`config.mk`:
```
export PLATFORM = ihp-sg13g2
export DESIGN_NAME = des_expand_mix
export DESIGN_NICKNAME = d
export VERILOG_FILES = /design/src/rtl/des_expand_mix.sv
export SDC_FILE = /design/constraint.sdc
export NUM_CORES = 1
export LEC_CHECK = 0
export ABC_AREA = 1
export BUFFER_PORTS_ARGS = -buffer_cell sg13g2_buf_1
export CAP_MARGIN = 20
export CORE_MARGIN = 22
export CORE_UTILIZATION = 55
export CTS_BUF_LIST = sg13g2_buf_16
export DETAILED_ROUTE_END_ITERATION = 8
export HOLD_SLACK_MARGIN = 0.06
export PLACE_DENSITY = 0.82
export SLEW_MARGIN = 20
export SYNTH_ARGS = -nofsm -noshare
export SYNTH_HDL_FRONTEND = slang
export SYNTH_SLANG_ARGS = --single-unit
export TNS_END_PERCENT = 10
```
`constraint.sdc`:
```
create_clock -name Clk -period 1.17 [get_ports Clk]
set_clock_uncertainty 0.05 [all_clocks]
set_input_delay 0.0585 -clock Clk [delete_from_list [all_inputs] [get_ports Clk]]
set_output_delay 0.0585 -clock Clk [all_outputs]
set_load 0.01 [all_outputs]
```
`src/rtl/des_expand_mix.sv`:
```
// DES round front end: E-expansion of the right half-block XORed with the round subkey,
// registered behind a two-entry (output + skid) elastic buffer, with a wrapping round tag.
module des_expand_mix #(
   parameter int ROUNDS = 16
) (
   input  logic        Clk,
   input  logic        Rst_n,
   input  logic        Start,
   input  logic [31:0] RIn,
   input  logic [47:0] KeyIn,
   input  logic        InValid,
   output logic        InReady,
   output logic [47:0] MixOut,
   output logic [3:0]  RoundOut,
   output logic        LastRound,
   output logic        OutValid,
   input  logic        OutReady
);

   localparam logic [3:0] LastTag = 4'(ROUNDS - 1);

   logic [47:0] expanded;
   logic [47:0] mixNew;

   logic        outValidReg,  outValidNext;
   logic [47:0] outMixReg,    outMixNext;
   logic [3:0]  outRoundReg,  outRoundNext;
   logic        outLastReg,   outLastNext;
   logic        skidValidReg, skidValidNext;
   logic [47:0] skidMixReg,   skidMixNext;
   logic [3:0]  skidRoundReg, skidRoundNext;
   logic        skidLastReg,  skidLastNext;
   logic        inReadyReg,   inReadyNext;
   logic [3:0]  roundCntReg,  roundCntNext;

   logic        accept;
   logic        drain;
   logic [3:0]  tagNow;
   logic        tagIsLast;

   // Group g takes DES bits 4g..4g+5 MSB first; bit 0 wraps to 32 and bit 33 wraps to 1.
   // DES bit b lives at RIn[32-b].
   for (genvar gi = 0; gi < 8; gi++) begin : gGroup
      for (genvar gk = 0; gk < 6; gk++) begin : gBit
         localparam int DesIdx = 4 * gi + gk;
         localparam int DesBit = (DesIdx == 0) ? 32 : ((DesIdx == 33) ? 1 : DesIdx);
         assign expanded[47 - 6 * gi - gk] = RIn[32 - DesBit];
      end
   end

   assign mixNew    = expanded ^ KeyIn;
   assign accept    = InValid && inReadyReg;
   assign drain     = outValidReg && OutReady;
   assign tagNow    = Start ? 4'd0 : roundCntReg;
   assign tagIsLast = (tagNow == LastTag);

   always_comb begin
      outValidNext  = outValidReg;
      outMixNext    = outMixReg;
      outRoundNext  = outRoundReg;
      outLastNext   = outLastReg;
      skidValidNext = skidValidReg;
      skidMixNext   = skidMixReg;
      skidRoundNext = skidRoundReg;
      skidLastNext  = skidLastReg;
      roundCntNext  = tagNow;

      if (accept) begin
         roundCntNext = tagIsLast ? 4'd0 : tagNow + 4'd1;
      end

      if (!outValidReg || drain) begin
         // Output slot frees up: skid item has priority so order stays FIFO.
         if (skidValidReg) begin
            outValidNext  = 1'b1;
            outMixNext    = skidMixReg;
            outRoundNext  = skidRoundReg;
            outLastNext   = skidLastReg;
            skidValidNext = 1'b0;
         end else if (accept) begin
            outValidNext = 1'b1;
            outMixNext   = mixNew;
            outRoundNext = tagNow;
            outLastNext  = tagIsLast;
         end else begin
            outValidNext = 1'b0;
         end
      end else if (accept) begin
         skidValidNext = 1'b1;
         skidMixNext   = mixNew;
         skidRoundNext = tagNow;
         skidLastNext  = tagIsLast;
      end

      // Ready comes from a flop so upstream never sees a path from OutReady.
      inReadyNext = !skidValidNext;
   end

   always_ff @(posedge Clk or negedge Rst_n) begin
      if (!Rst_n) begin
         outValidReg  <= 1'b0;
         outMixReg    <= '0;
         outRoundReg  <= '0;
         outLastReg   <= 1'b0;
         skidValidReg <= 1'b0;
         skidMixReg   <= '0;
         skidRoundReg <= '0;
         skidLastReg  <= 1'b0;
         inReadyReg   <= 1'b0;
         roundCntReg  <= '0;
      end else begin
         outValidReg  <= outValidNext;
         outMixReg    <= outMixNext;
         outRoundReg  <= outRoundNext;
         outLastReg   <= outLastNext;
         skidValidReg <= skidValidNext;
         skidMixReg   <= skidMixNext;
         skidRoundReg <= skidRoundNext;
         skidLastReg  <= skidLastNext;
         inReadyReg   <= inReadyNext;
         roundCntReg  <= roundCntNext;
      end
   end

   assign InReady   = inReadyReg;
   assign MixOut    = outMixReg;
   assign RoundOut  = outRoundReg;
   assign LastRound = outLastReg;
   assign OutValid  = outValidReg;

endmodule

```
==> impl_results.md, run 1 <==
* Area grow syn2layout at 49.6%
* Worst path required time at around 1.3 ns
* Leak at 0.365 µW
* Antenna cell count at 0
* CP Cell Sequence: dlygate4sd3_1, buf_1, xor2_1, dlygate4sd3_1, nand2_1, a21oi_2
* Core Area at around 19000 µm²
* Net switching power at 3920 µW
* Max cap viols at 0
* FF-to-FF path depth at 6
* Clock network fraction of design power at a little under half
* Via density at just under 6
* Share of layout cells above drive strength 1 at between 10% and 20%
* Gr ovfl total at 0
* Most frequent cells in the layout: 202 x buf_1, 119 x nand2_1, 112 x dfrbpq_1
* Sequential Power Share at between 40 and 50%
* Detailed Route WL at roughly 28000 µm
* Synth warn at 1
* Final Hold Viols at 0
* CP Launch Type: input port
* CTS tree: built
* Critical R2R Capture: MixOut[20]
* Largest net degree at the start of global routing at 17
* Max-fanout violation count at 1
* R2r setup slk at approximately 0.080 ns
* PortBufs at between 100 and 150
* Rel. slew slack at between 80% and 90%
* Die width at ~180 µm
* CP arrival at ~1.2 ns
* Placed Instances at between 800 and 900
* Status: finished with violations
* WL/cell at roughly 28 µm
* Syn nets at 743
* GPL Wtd Cong at 0.564
* Post-DP HPWL at around 17000 µm
* Sequential cell area fraction in the yosys report at a little over half
* Buf+Inv Stages, Crit Path at 3
* CP most frequent cell: dlygate4sd3_1
* CP Max Fanout at 2
* Routed vias at just under 6k
* Post-CTS Setup Inserts at 0
* Logic pwr share at roughly 14%
* Final instance area at 15800 µm²
* Worst Hold Depth at 5
* Failing checks: fanout limit
* DP Worst Slack at roughly 0.067 ns
* Vias in the first global route at approximately 6k
* I/O pins at 140
* H-tree depth at 5
* F_max at about 870 MHz
* Synth unique cells at 22
* All-layer global routing usage at a little under an eighth
* Number of DRC markers in iteration 0 at about 300
* Initial antenna violation count at 0
* Post-Synthesis Cells at between 600 and 700
* Clock sinks at ~110
* Initial Utilization at 56.2%
* WS Path Type: input port to register
* Die ar. at around 33000 µm²
* Clock Latency Late Sink at 0.29 ns
* Average cell area after synthesis at around 16 µm²
* Final cell count without fillers at around 1.0k
* Worst reg2reg startpoint: skidValidReg
* Post-placement cell area at between 10000 and 15000 µm²
* Clk root buf: buf_16
* Worst setup slack after layout at roughly 0.025 ns
* Fin. max-slew vios at 0
* Synthesized cell area at about 11000 µm²
* Cts bufs inserted at 49
* Critical Path Slowest Stage Cell: dlygate4sd3_1
* Int Power at 14000 µW
* Unrepaired setup endpoints after global routing: yes
* Most common cell after layout, fill and taps aside: buf_1
* Deepest clock path buffer count at 3
* Tap cells at 0
* Slowest stage delay, CP at ~0.42 ns
* Final setup fails at 0
* Hold Crit Class: input port to register
* WHS Endpoint: MixOut[24]
* Family with the most delay on the worst path: buffers and inverters
* DRC at 0
* Final period util at just under 100%
* Fin crit period at approximately 1.1 ns
* Final ANT Viol Nets at 0
* Die span in y at ~180 µm
* Nets at 1090
* Rows at 36
* Worst hold start: RIn[15]
* Worst-Margin Slew at about 0.28 ns
* Post-synthesis register bit count at 113
* Sw frac at around 22%
* Power Density at about 1100 nW/µm²
* Worst VDD drop at ~17000 µV
* First-pass GRT wire length at roughly 43000 µm
* Power Total at roughly 18000 µW
* TritonRoute pass-1 iters at 7
* CP endpoint kind: register
* CTS clk-pin slew, worst paths at roughly 0.020 ns
-- stage by stage --
step / hold slack (ns) / TNS (ns) / util, %
after floorplan: 0.106 / 0 / -
after global placement: 0.220 / 0 / 62.5
after detailed placement: 0.222 / 0 / 62.5
after CTS: 0.0609 / 0 / 83.7
after global routing: 0.0804 / -0.00135 / 84.0
final: 0.0706 / 0 / 84.0
-- sequential cells by signal, indices dropped and copies added, names as in the netlist --
name          cells
MixOut           48
skidMixReg       48
RoundOut          4
roundCntReg       4
skidRoundReg      4
InReady           1
LastRound         1
OutValid          1
skidLastReg       1
skidValidReg      1
-- cell type report --
type                            instances  area [µm²]
Clock buffer                           49        2220
Clock inverter                         15        81.6
Fill cell                             628        3000
Inverter                               39         218
Multi-Input combinational cell        462        4170
Sequential cell                       113        5540
Timing Repair Buffer                  340        3580
-- kinds of logic (layout without fill, tap and decap cells) --
family	count (synthesis)	after routing	synth area share [%]
buf+inv	83	443	8.24
xor+xnor	50	50	6.87
compound gates	137	137	11.8
simple gates	275	275	20.7
flops	113	113	52.4
-- worst reg2reg max path, stage by stage, from the launching register on --
cell and delay (ns):
dfrbpq_2 0.22, buf_2 0.14, buf_1 0.11, buf_2 0.13
nand2_1 0.06, nor2b_2 0.09, a21oi_1 0.13
-- cell usage after synthesis --
cell | instances | share of area (%)
nand2_2 | 3 | 0.31
nor2b_1 | 7 | 0.60
dfrbpq_1 | 113 | 52
nand2b_2 | 1 | 0.14
nand2_1 | 120 | 8.2
inv_1 | 38 | 2.0
buf_1 | 7 | 0.48
o21ai_1 | 36 | 3.1
nor2_1 | 97 | 6.7
buf_16 | 2 | 0.86
nor2b_2 | 20 | 2.4
buf_8 | 10 | 2.2
a21oi_1 | 101 | 8.7
nand3_1 | 23 | 2.0
nand2b_1 | 1 | 0.086
nor2_2 | 2 | 0.21
xnor2_1 | 23 | 3.2
xor2_1 | 27 | 3.7
inv_4 | 1 | 0.10
nand4_1 | 1 | 0.10
buf_2 | 16 | 1.4
buf_4 | 9 | 1.2
-- per-layer routing --
layer | vias to the layer above | global-route usage (%) | routed length [µm]
Metal1 | 2895 | - | -
Metal2 | 2740 | 32.0 | 15800
Metal3 | 285 | 15.2 | 10600
Metal4 | 0 | 0.948 | 1980
Metal5 | - | 0 | 0
-- power by group through the flow --
stage          Clock [µW]  Sequential (µW)  Combinational, µW
2_1_floorplan           0             7220               1250
3_3_place_gp            0             7160               2030
3_5_place_dp            0             7210               2130
4_1_cts              8050             7190               2470
5_1_grt              8350             7320               2850
6_report             8120             7240               2600
-- what timing repair did --
item,CTS,global route
hold endpoints to repair,101,1
gates resized for setup,0,20
hold buffers,103,1
setup endpoints to repair,0,28
-- worst max path at each step --
stage	startpoint	endpoint	slack [ns]	cells past startpoint
global placement	skidValidReg	MixOut[13]	0.16	6
floorplan	InReady	MixOut[10]	0.27	8
finish	RIn[10]	MixOut[15]	0.03	6
CTS	skidValidReg	MixOut[21]	0.008	6
detailed placement	skidValidReg	MixOut[25]	0.07	7
global route	OutValid	skidMixReg[32]	-0.001	7
No activity file was read; power rests on OpenSTA's default activity.
==> run 2: changes to the inputs <==
--- a/config.mk
+++ b/config.mk
@@ -15,3 +15,4 @@
 export HOLD_SLACK_MARGIN = 0.06
-export PLACE_DENSITY = 0.82
+export MAX_ROUTING_LAYER = Metal4
+export PLACE_DENSITY_LB_ADDON = 0.15
 export SLEW_MARGIN = 20
--- a/constraint.sdc
+++ b/constraint.sdc
@@ -4,2 +4,2 @@
 set_output_delay 0.0585 -clock Clk [all_outputs]
-set_load 0.01 [all_outputs]
+set_load 0.005 [all_outputs]
==> run 2 against run 1 <==
The flow still finishes with violations (fanout limit). Power down 1.2%. Via count down 1.5%. Critical path depth unchanged. Largest cell class unchanged. Wire length down 5.1%. Non-clock buffer count down 5. Highest routed layer unchanged.
==> impl_results.md, run 2 (synthesized netlist as in run 1, its figures left out) <==
* Filler Cells Inserted at 610 (-2.9%)
* CP most frequent cell: dlygate4sd3_1
* Area grow syn2layout at 48.8%
* Family with the most delay on the worst path: buffers and inverters
* Net switching power at 3720 µW (-5.2%)
* TritonRoute pass-1 iters at 4 (-3)
* Worst-Margin Slew at 0.276 ns (-0.00775 ns)
* Rel. slew slack at 89.0% (+0.31 points)
* Rows at 36 (unchanged)
* Die ar. at 33300 µm² (unchanged)
* Worst VDD drop at 37900 µV (+120%)
* Worst path required time at 1.26 ns (about the same)
* Final setup fails at 0 (unchanged)
* Sequential Power Share at 40.7% (+0.4 points)
* Status: finished with violations
* DRC at 0 (unchanged)
* Most common cell after layout, fill and taps aside: buf_1
* Max-fanout violation count at 1 (unchanged)
* Die span in y at 183 µm (unchanged)
* WS Path Type: input port to register
* Final period util at 98.1% (+0.21 points)
* GPL Wtd Cong at 0.699 (+24%)
* Initial antenna violation count at 0 (unchanged)
* Number of DRC markers in iteration 0 at 306 (+0.99%)
* Most frequent cells in the layout: 194 x buf_1, 120 x nand2_1, 113 x dfrbpq_1
* CTS clk-pin slew, worst paths at 0.02 ns (about the same)
* Clk root buf: buf_16
* Clock sinks at 113 (unchanged)
* Deepest clock path buffer count at 3 (unchanged)
* Buf+Inv Stages, Crit Path at 3 (unchanged)
* Share of layout cells above drive strength 1 at 11.3% (+0.15 points)
* DP Worst Slack at 0.0575 ns (-0.00952 ns)
* CP Max Fanout at 2 (unchanged)
* Hold Crit Class: input port to register
* Leak at 0.375 µW (+2.7%)
* F_max at 871 MHz (-0.22%)
* Routed vias at 5829 (-1.5%)
* Core Area at 18800 µm² (unchanged)
* CP arrival at 1.24 ns (about the same)
* All-layer global routing usage at 15.3% (+3.8 points)
* Cts bufs inserted at 49 (unchanged)
* Final Hold Viols at 0 (unchanged)
* PortBufs at 139 (unchanged)
* Int Power at 14000 µW (-0.13%)
* Clock network fraction of design power at 45.6% (+0.4 points)
* Tap cells at 0 (unchanged)
* Hold slack at 0.0823 ns (+0.0117 ns)
* CP Launch Type: input port
* CP Cell Sequence: dlygate4sd3_1, buf_1, xor2_1, dlygate4sd3_1, nand2_1, a21oi_1
* CP endpoint kind: register
* Failing checks: fanout limit
* Fin. max-slew vios at 0 (unchanged)
* Gr ovfl total at 0 (unchanged)
* Fin crit period at 1.15 ns (+0.00250 ns)
* Clock Latency Late Sink at 0.28 ns (about the same)
* First-pass GRT wire length at 42400 µm (-1.5%)
* Max cap viols at 0 (unchanged)
* Detailed Route WL at 27000 µm (-5.1%)
* Worst setup slack after layout at 0.0226 ns (-0.00250 ns)
* Post-DP HPWL at 16700 µm (-1.8%)
* Final setup TNS at 0 ns (unchanged)
* WL/cell at 26.6 µm (-4.6%)
* Logic pwr share at 13.7% (-0.8 points)
* Unrepaired setup endpoints after global routing: yes
* Die width at 183 µm (unchanged)
* Slowest stage delay, CP at 0.40 ns (-0.02 ns)
* CTS tree: built
* Final cell utilization of the core at 83.6% (-0.44 points)
* Final ANT Viol Nets at 0 (unchanged)
* Via density at 5.75 (-1.1%)
* Sw frac at 21.0% (-0.88 points)
* Antenna cell count at 0 (unchanged)
* Vias in the first global route at 6072 (+3.3%)
* Nets at 1085 (-0.46%)
* Power Total at 17700 µW (-1.2%)
* Critical Path Slowest Stage Cell: dlygate4sd3_1
* H-tree depth at 5 (unchanged)
* I/O pins at 140 (unchanged)
* Power Density at 1130 nW/µm² (-0.72%)
* Largest net degree at the start of global routing at 17 (unchanged)
* Initial Utilization at 56.2% (unchanged)
## run 2: worst paths after layout
check	startpoint	end	slack [ns]	cells past startpoint
max	RIn[0]	MixOut[47]	0.02	6
min	RIn[16]	MixOut[25]	0.08	5
max in group asynchronous	Rst_n	skidMixReg[37]	0.52	3
min reg2reg	MixOut[40]	MixOut[40]	0.23	2
max reg2reg	OutValid	skidMixReg[11]	0.07	6
min in group asynchronous	Rst_n	skidRoundReg[2]	0.22	2
## run 2: power by group through the flow
stage | clock, µW | combinational, µW | sequential, µW
after detailed placement | 0 | 2000 | 7200
after global placement | 0 | 1920 | 7170
final | 8090 | 2420 | 7220
after global routing | 8320 | 2710 | 7310
after CTS | 8060 | 2340 | 7180
after floorplan | 0 | 1250 | 7110
## run 2: metal layers
| metal | vias up | GRT usage (%) | wire, µm |
|---|---|---|---|
| Metal4 | 0 | 0.311 | 1340 |
| Metal1 | 2898 | - | - |
| Metal2 | 2729 | 30.7 | 15200 |
| Metal3 | 202 | 15.0 | 10400 |
| Metal5 | - | - | 0 |
## run 2: stage by stage
| step | instance area (µm²) | std cells |
|---|---|---|
| floorplan | 10600 | 658 |
| global placement | 11700 | 846 |
| detailed placement | 11700 | 846 |
| CTS | 15700 | 1013 |
| global route | 15700 | 1013 |
| finish | 15700 | 1013 |
## run 2: cell type report
type	count	area [µm²]	share of cell area [%]
timing repair buffer	335	3510	22.3
multi-input combinational	462	4160	26.4
clock buffer	49	2220	14.1
inverter	39	218	1.38
clock inverter	15	81.6	0.519
sequential	113	5540	35.2
## run 2: worst min-delay path, delay by kind of cell
| kind | cells | cell delay [ns] |
|---|---|---|
| buf+inv | 1 | 0.07 |
| simple gates | 3 | 0.15 |
| xor+xnor | 1 | 0.10 |
## run 2: repair_timing
action	in CTS	in global routing
setup buffers	0	0
gates resized for setup	0	15
hold buffers	103	0
hold endpoints to repair	94	0
endpoints found under the setup margin	0	30
==> run 3: changes to the inputs <==
CTS_BUF_LIST = not set   (was sg13g2_buf_16)
==> run 3 against run 2 <==
The run still ends with fanout limit unresolved. Wire length shrank 12%. Combinational power shrank 5%. Sequential share of layout area grew 3.6 points. Non-clock buffer count shrank 4. Global-route usage shrank 1.8 points. Count of clock-buffer cells in the layout is the same. Sequential cell count is the same. Core utilization shrank 7.7 points. Hold slack lost 0.023 ns. Fmax grew 5.2%. Register-to-register slack is essentially flat. Critical path type is now register to register. Largest cell class unchanged. Largest power group is now sequential cells. Highest routed layer unchanged.
==> impl_results.md, run 3 (synthesized netlist as in run 1, its figures left out) <==
* GPL Wtd Cong at 0.699 (unchanged)
* CP arrival at 1.34 ns (+0.10 ns)
* Most frequent cells in the layout: 204 x buf_1, 120 x nand2_1, 113 x dfrbpq_1
* Final ANT Viol Nets at 0 (unchanged)
* Area of the multi-input gates at 4160 µm² (unchanged)
* I/O pins at 140 (unchanged)
* Family with the most delay on the worst path: simple AND/OR/NAND/NOR gates
* Leak at 0.402 µW (+7.2%)
* Worst-Margin Slew at 0.255 ns (-0.0209 ns)
* Max-fanout violation count at 1 (unchanged)
* Die span in y at 183 µm (unchanged)
* Filler Cells Inserted at 796 (+30%)
* Worst path required time at 1.42 ns (+0.16 ns)
* Critical R2R Capture: MixOut[1]
* CP Max Fanout at 8 (+6)
* Nets at 1081 (-0.37%)
* Final setup TNS at 0 ns (unchanged)
* Clock sinks at 113 (unchanged)
* Via density at 5.44 (-5.5%)
* Worst setup slack after layout at 0.0794 ns (+0.0568 ns)
* Die width at 183 µm (unchanged)
* Initial antenna violation count at 0 (unchanged)
* Rel. slew slack at 89.8% (+0.83 points)
* Cts bufs inserted at 49 (unchanged)
* Worst reg2reg startpoint: skidValidReg
* Share of layout cells above drive strength 1 at 10.3% (-0.95 points)
* Metal3 wire length at 9690 µm (-7.0%)
* Max cap viols at 0 (unchanged)
* Antenna cell count at 0 (unchanged)
* Number of DRC markers in iteration 0 at 259 (-15%)
* Final cell count without fillers at 1009 (-0.39%)
* Fin. max-slew vios at 0 (unchanged)
* Fin crit period at 1.09 ns (-0.0568 ns)
* Die ar. at 33300 µm² (unchanged)
* DP Worst Slack at 0.0575 ns (unchanged)
* CP endpoint kind: register
* F_max at 917 MHz (+5.2%)
* Detailed Route WL at 23700 µm (-12%)
* CTS tree: built
* First-pass GRT wire length at 38000 µm (-10%)
* Number of stages on the worst setup path at 6 (unchanged)
* CP Cell Sequence: inv_4, nand2_2, nand2_2, buf_1, nor2b_1, a21oi_1
* End of the critical path: MixOut[1]
* Routed vias at 5488 (-5.9%)
* Register area at 5540 µm² (unchanged)
* Deepest clock path buffer count at 3 (unchanged)
* Power Density at 896 nW/µm² (-21%)
* R2r setup slk at 0.08 ns (about the same)
* Hold slack at 0.0588 ns (-0.0234 ns)
* Buf+Inv Stages, Crit Path at 2 (-1)
* Vias in the first global route at 5810 (-4.3%)
* Metal2 WL at 13400 µm (-12%)
* Critical Path Slowest Stage Cell: dfrbpq_1
* DRC at 0 (unchanged)
* H-tree depth at 5 (unchanged)
* Placed Instances at 846 (unchanged)
* Final setup fails at 0 (unchanged)
* DR WL Metal4 at 629 µm (-53%)
* Failing checks: fanout limit
* FF-to-FF path depth at 6 (unchanged)
* Final Hold Viols at 0 (unchanged)
* Most common cell after layout, fill and taps aside: buf_1
* Rows at 36 (unchanged)
* Power Total at 12800 µW (-28%)
* TritonRoute pass-1 iters at 4 (unchanged)
* Post-DP HPWL at 16700 µm (unchanged)
* Clock Latency Late Sink at 0.42 ns (+0.14 ns)
* Worst VDD drop at 24100 µV (-36%)
* CP Launch Type: register
* Status: finished with violations
* Hold Crit Class: input port to asynchronous set/reset pin
* Slowest stage delay, CP at 0.23 ns (-0.17 ns)
* Core Area at 18800 µm² (unchanged)
* Gr ovfl total at 0 (unchanged)
* Final period util at 93.2% (-4.9 points)
* Largest net degree at the start of global routing at 17 (unchanged)
* Unrepaired setup endpoints after global routing: no
* Initial Utilization at 56.2% (unchanged)
* Post-CTS Setup Inserts at 0 (unchanged)
* Tap cells at 0 (unchanged)
* CTS clk-pin slew, worst paths at 0.04 ns (+0.02 ns)
* WS Path Type: register to register
* PortBufs at 139 (unchanged)
* Area grow syn2layout at 35.1%
* WL/cell at 23.5 µm (-12%)
* CP most frequent cell: nand2_2
* Critical Path Source: skidValidReg
* Clk root buf: buf_4
* All-layer global routing usage at 13.5% (-1.8 points)
==> run 3: layout make-up <==
class | instances | area share [%]
sequential | 113 | 38.8
multi-input combinational | 462 | 29.1
timing repair buffer | 331 | 24.0
clock buffer | 49 | 6.00
inverter | 39 | 1.53
clock inverter | 15 | 0.572
==> run 3: worst min-delay path by stage <==
stage | end | from | cells after the start
floorplan | InReady | Rst_n | 0
global placement | MixOut[5] | MixOut[5] | 2
detailed placement | MixOut[13] | MixOut[13] | 2
CTS | skidRoundReg[2] | Rst_n | 2
global route | skidRoundReg[2] | Rst_n | 2
finish | skidRoundReg[2] | Rst_n | 2
==> run 3: worst reg2reg max path, delay by kind of cell, from the launching register on <==
| kind | cells | stage delay [ns] |
|---|---|---|
| AOI/OAI and AO/OA | 1 | 0.09 |
| buffers and inverters | 2 | 0.26 |
| DFF | 1 | 0.23 |
| and+or+nand+nor | 3 | 0.34 |
==> run 3: repair_timing <==
action	in CTS	in global routing
endpoints found under the hold margin	111	0
gates resized for setup	0	5
hold buffers	99	0
setup endpoints to repair	0	12
==> run 3: metrics by stage <==
| step | area (µm²) | util (%) |
|---|---|---|
| floorplan | 10600 | - |
| global placement | 11700 | 62.2 |
| detailed placement | 11700 | 62.2 |
| CTS | 14300 | 75.8 |
| global route | 14300 | 75.9 |
| finish | 14300 | 75.9 |
==> run 3: routing by layer <==
| layer | part of all wire [%] | track usage, % |
|---|---|---|
| Metal4 | 2.7 | 0.0271 |
| Metal3 | 41 | 14.2 |
| Metal2 | 56 | 26.2 |
| Metal5 | 0 | - |
==> run 3: power breakdown <==
group	internal, µW	switching (µW)
Combinational	1130	1190
Sequential	6750	408
Clock	2060	1260
Total	9940	2850
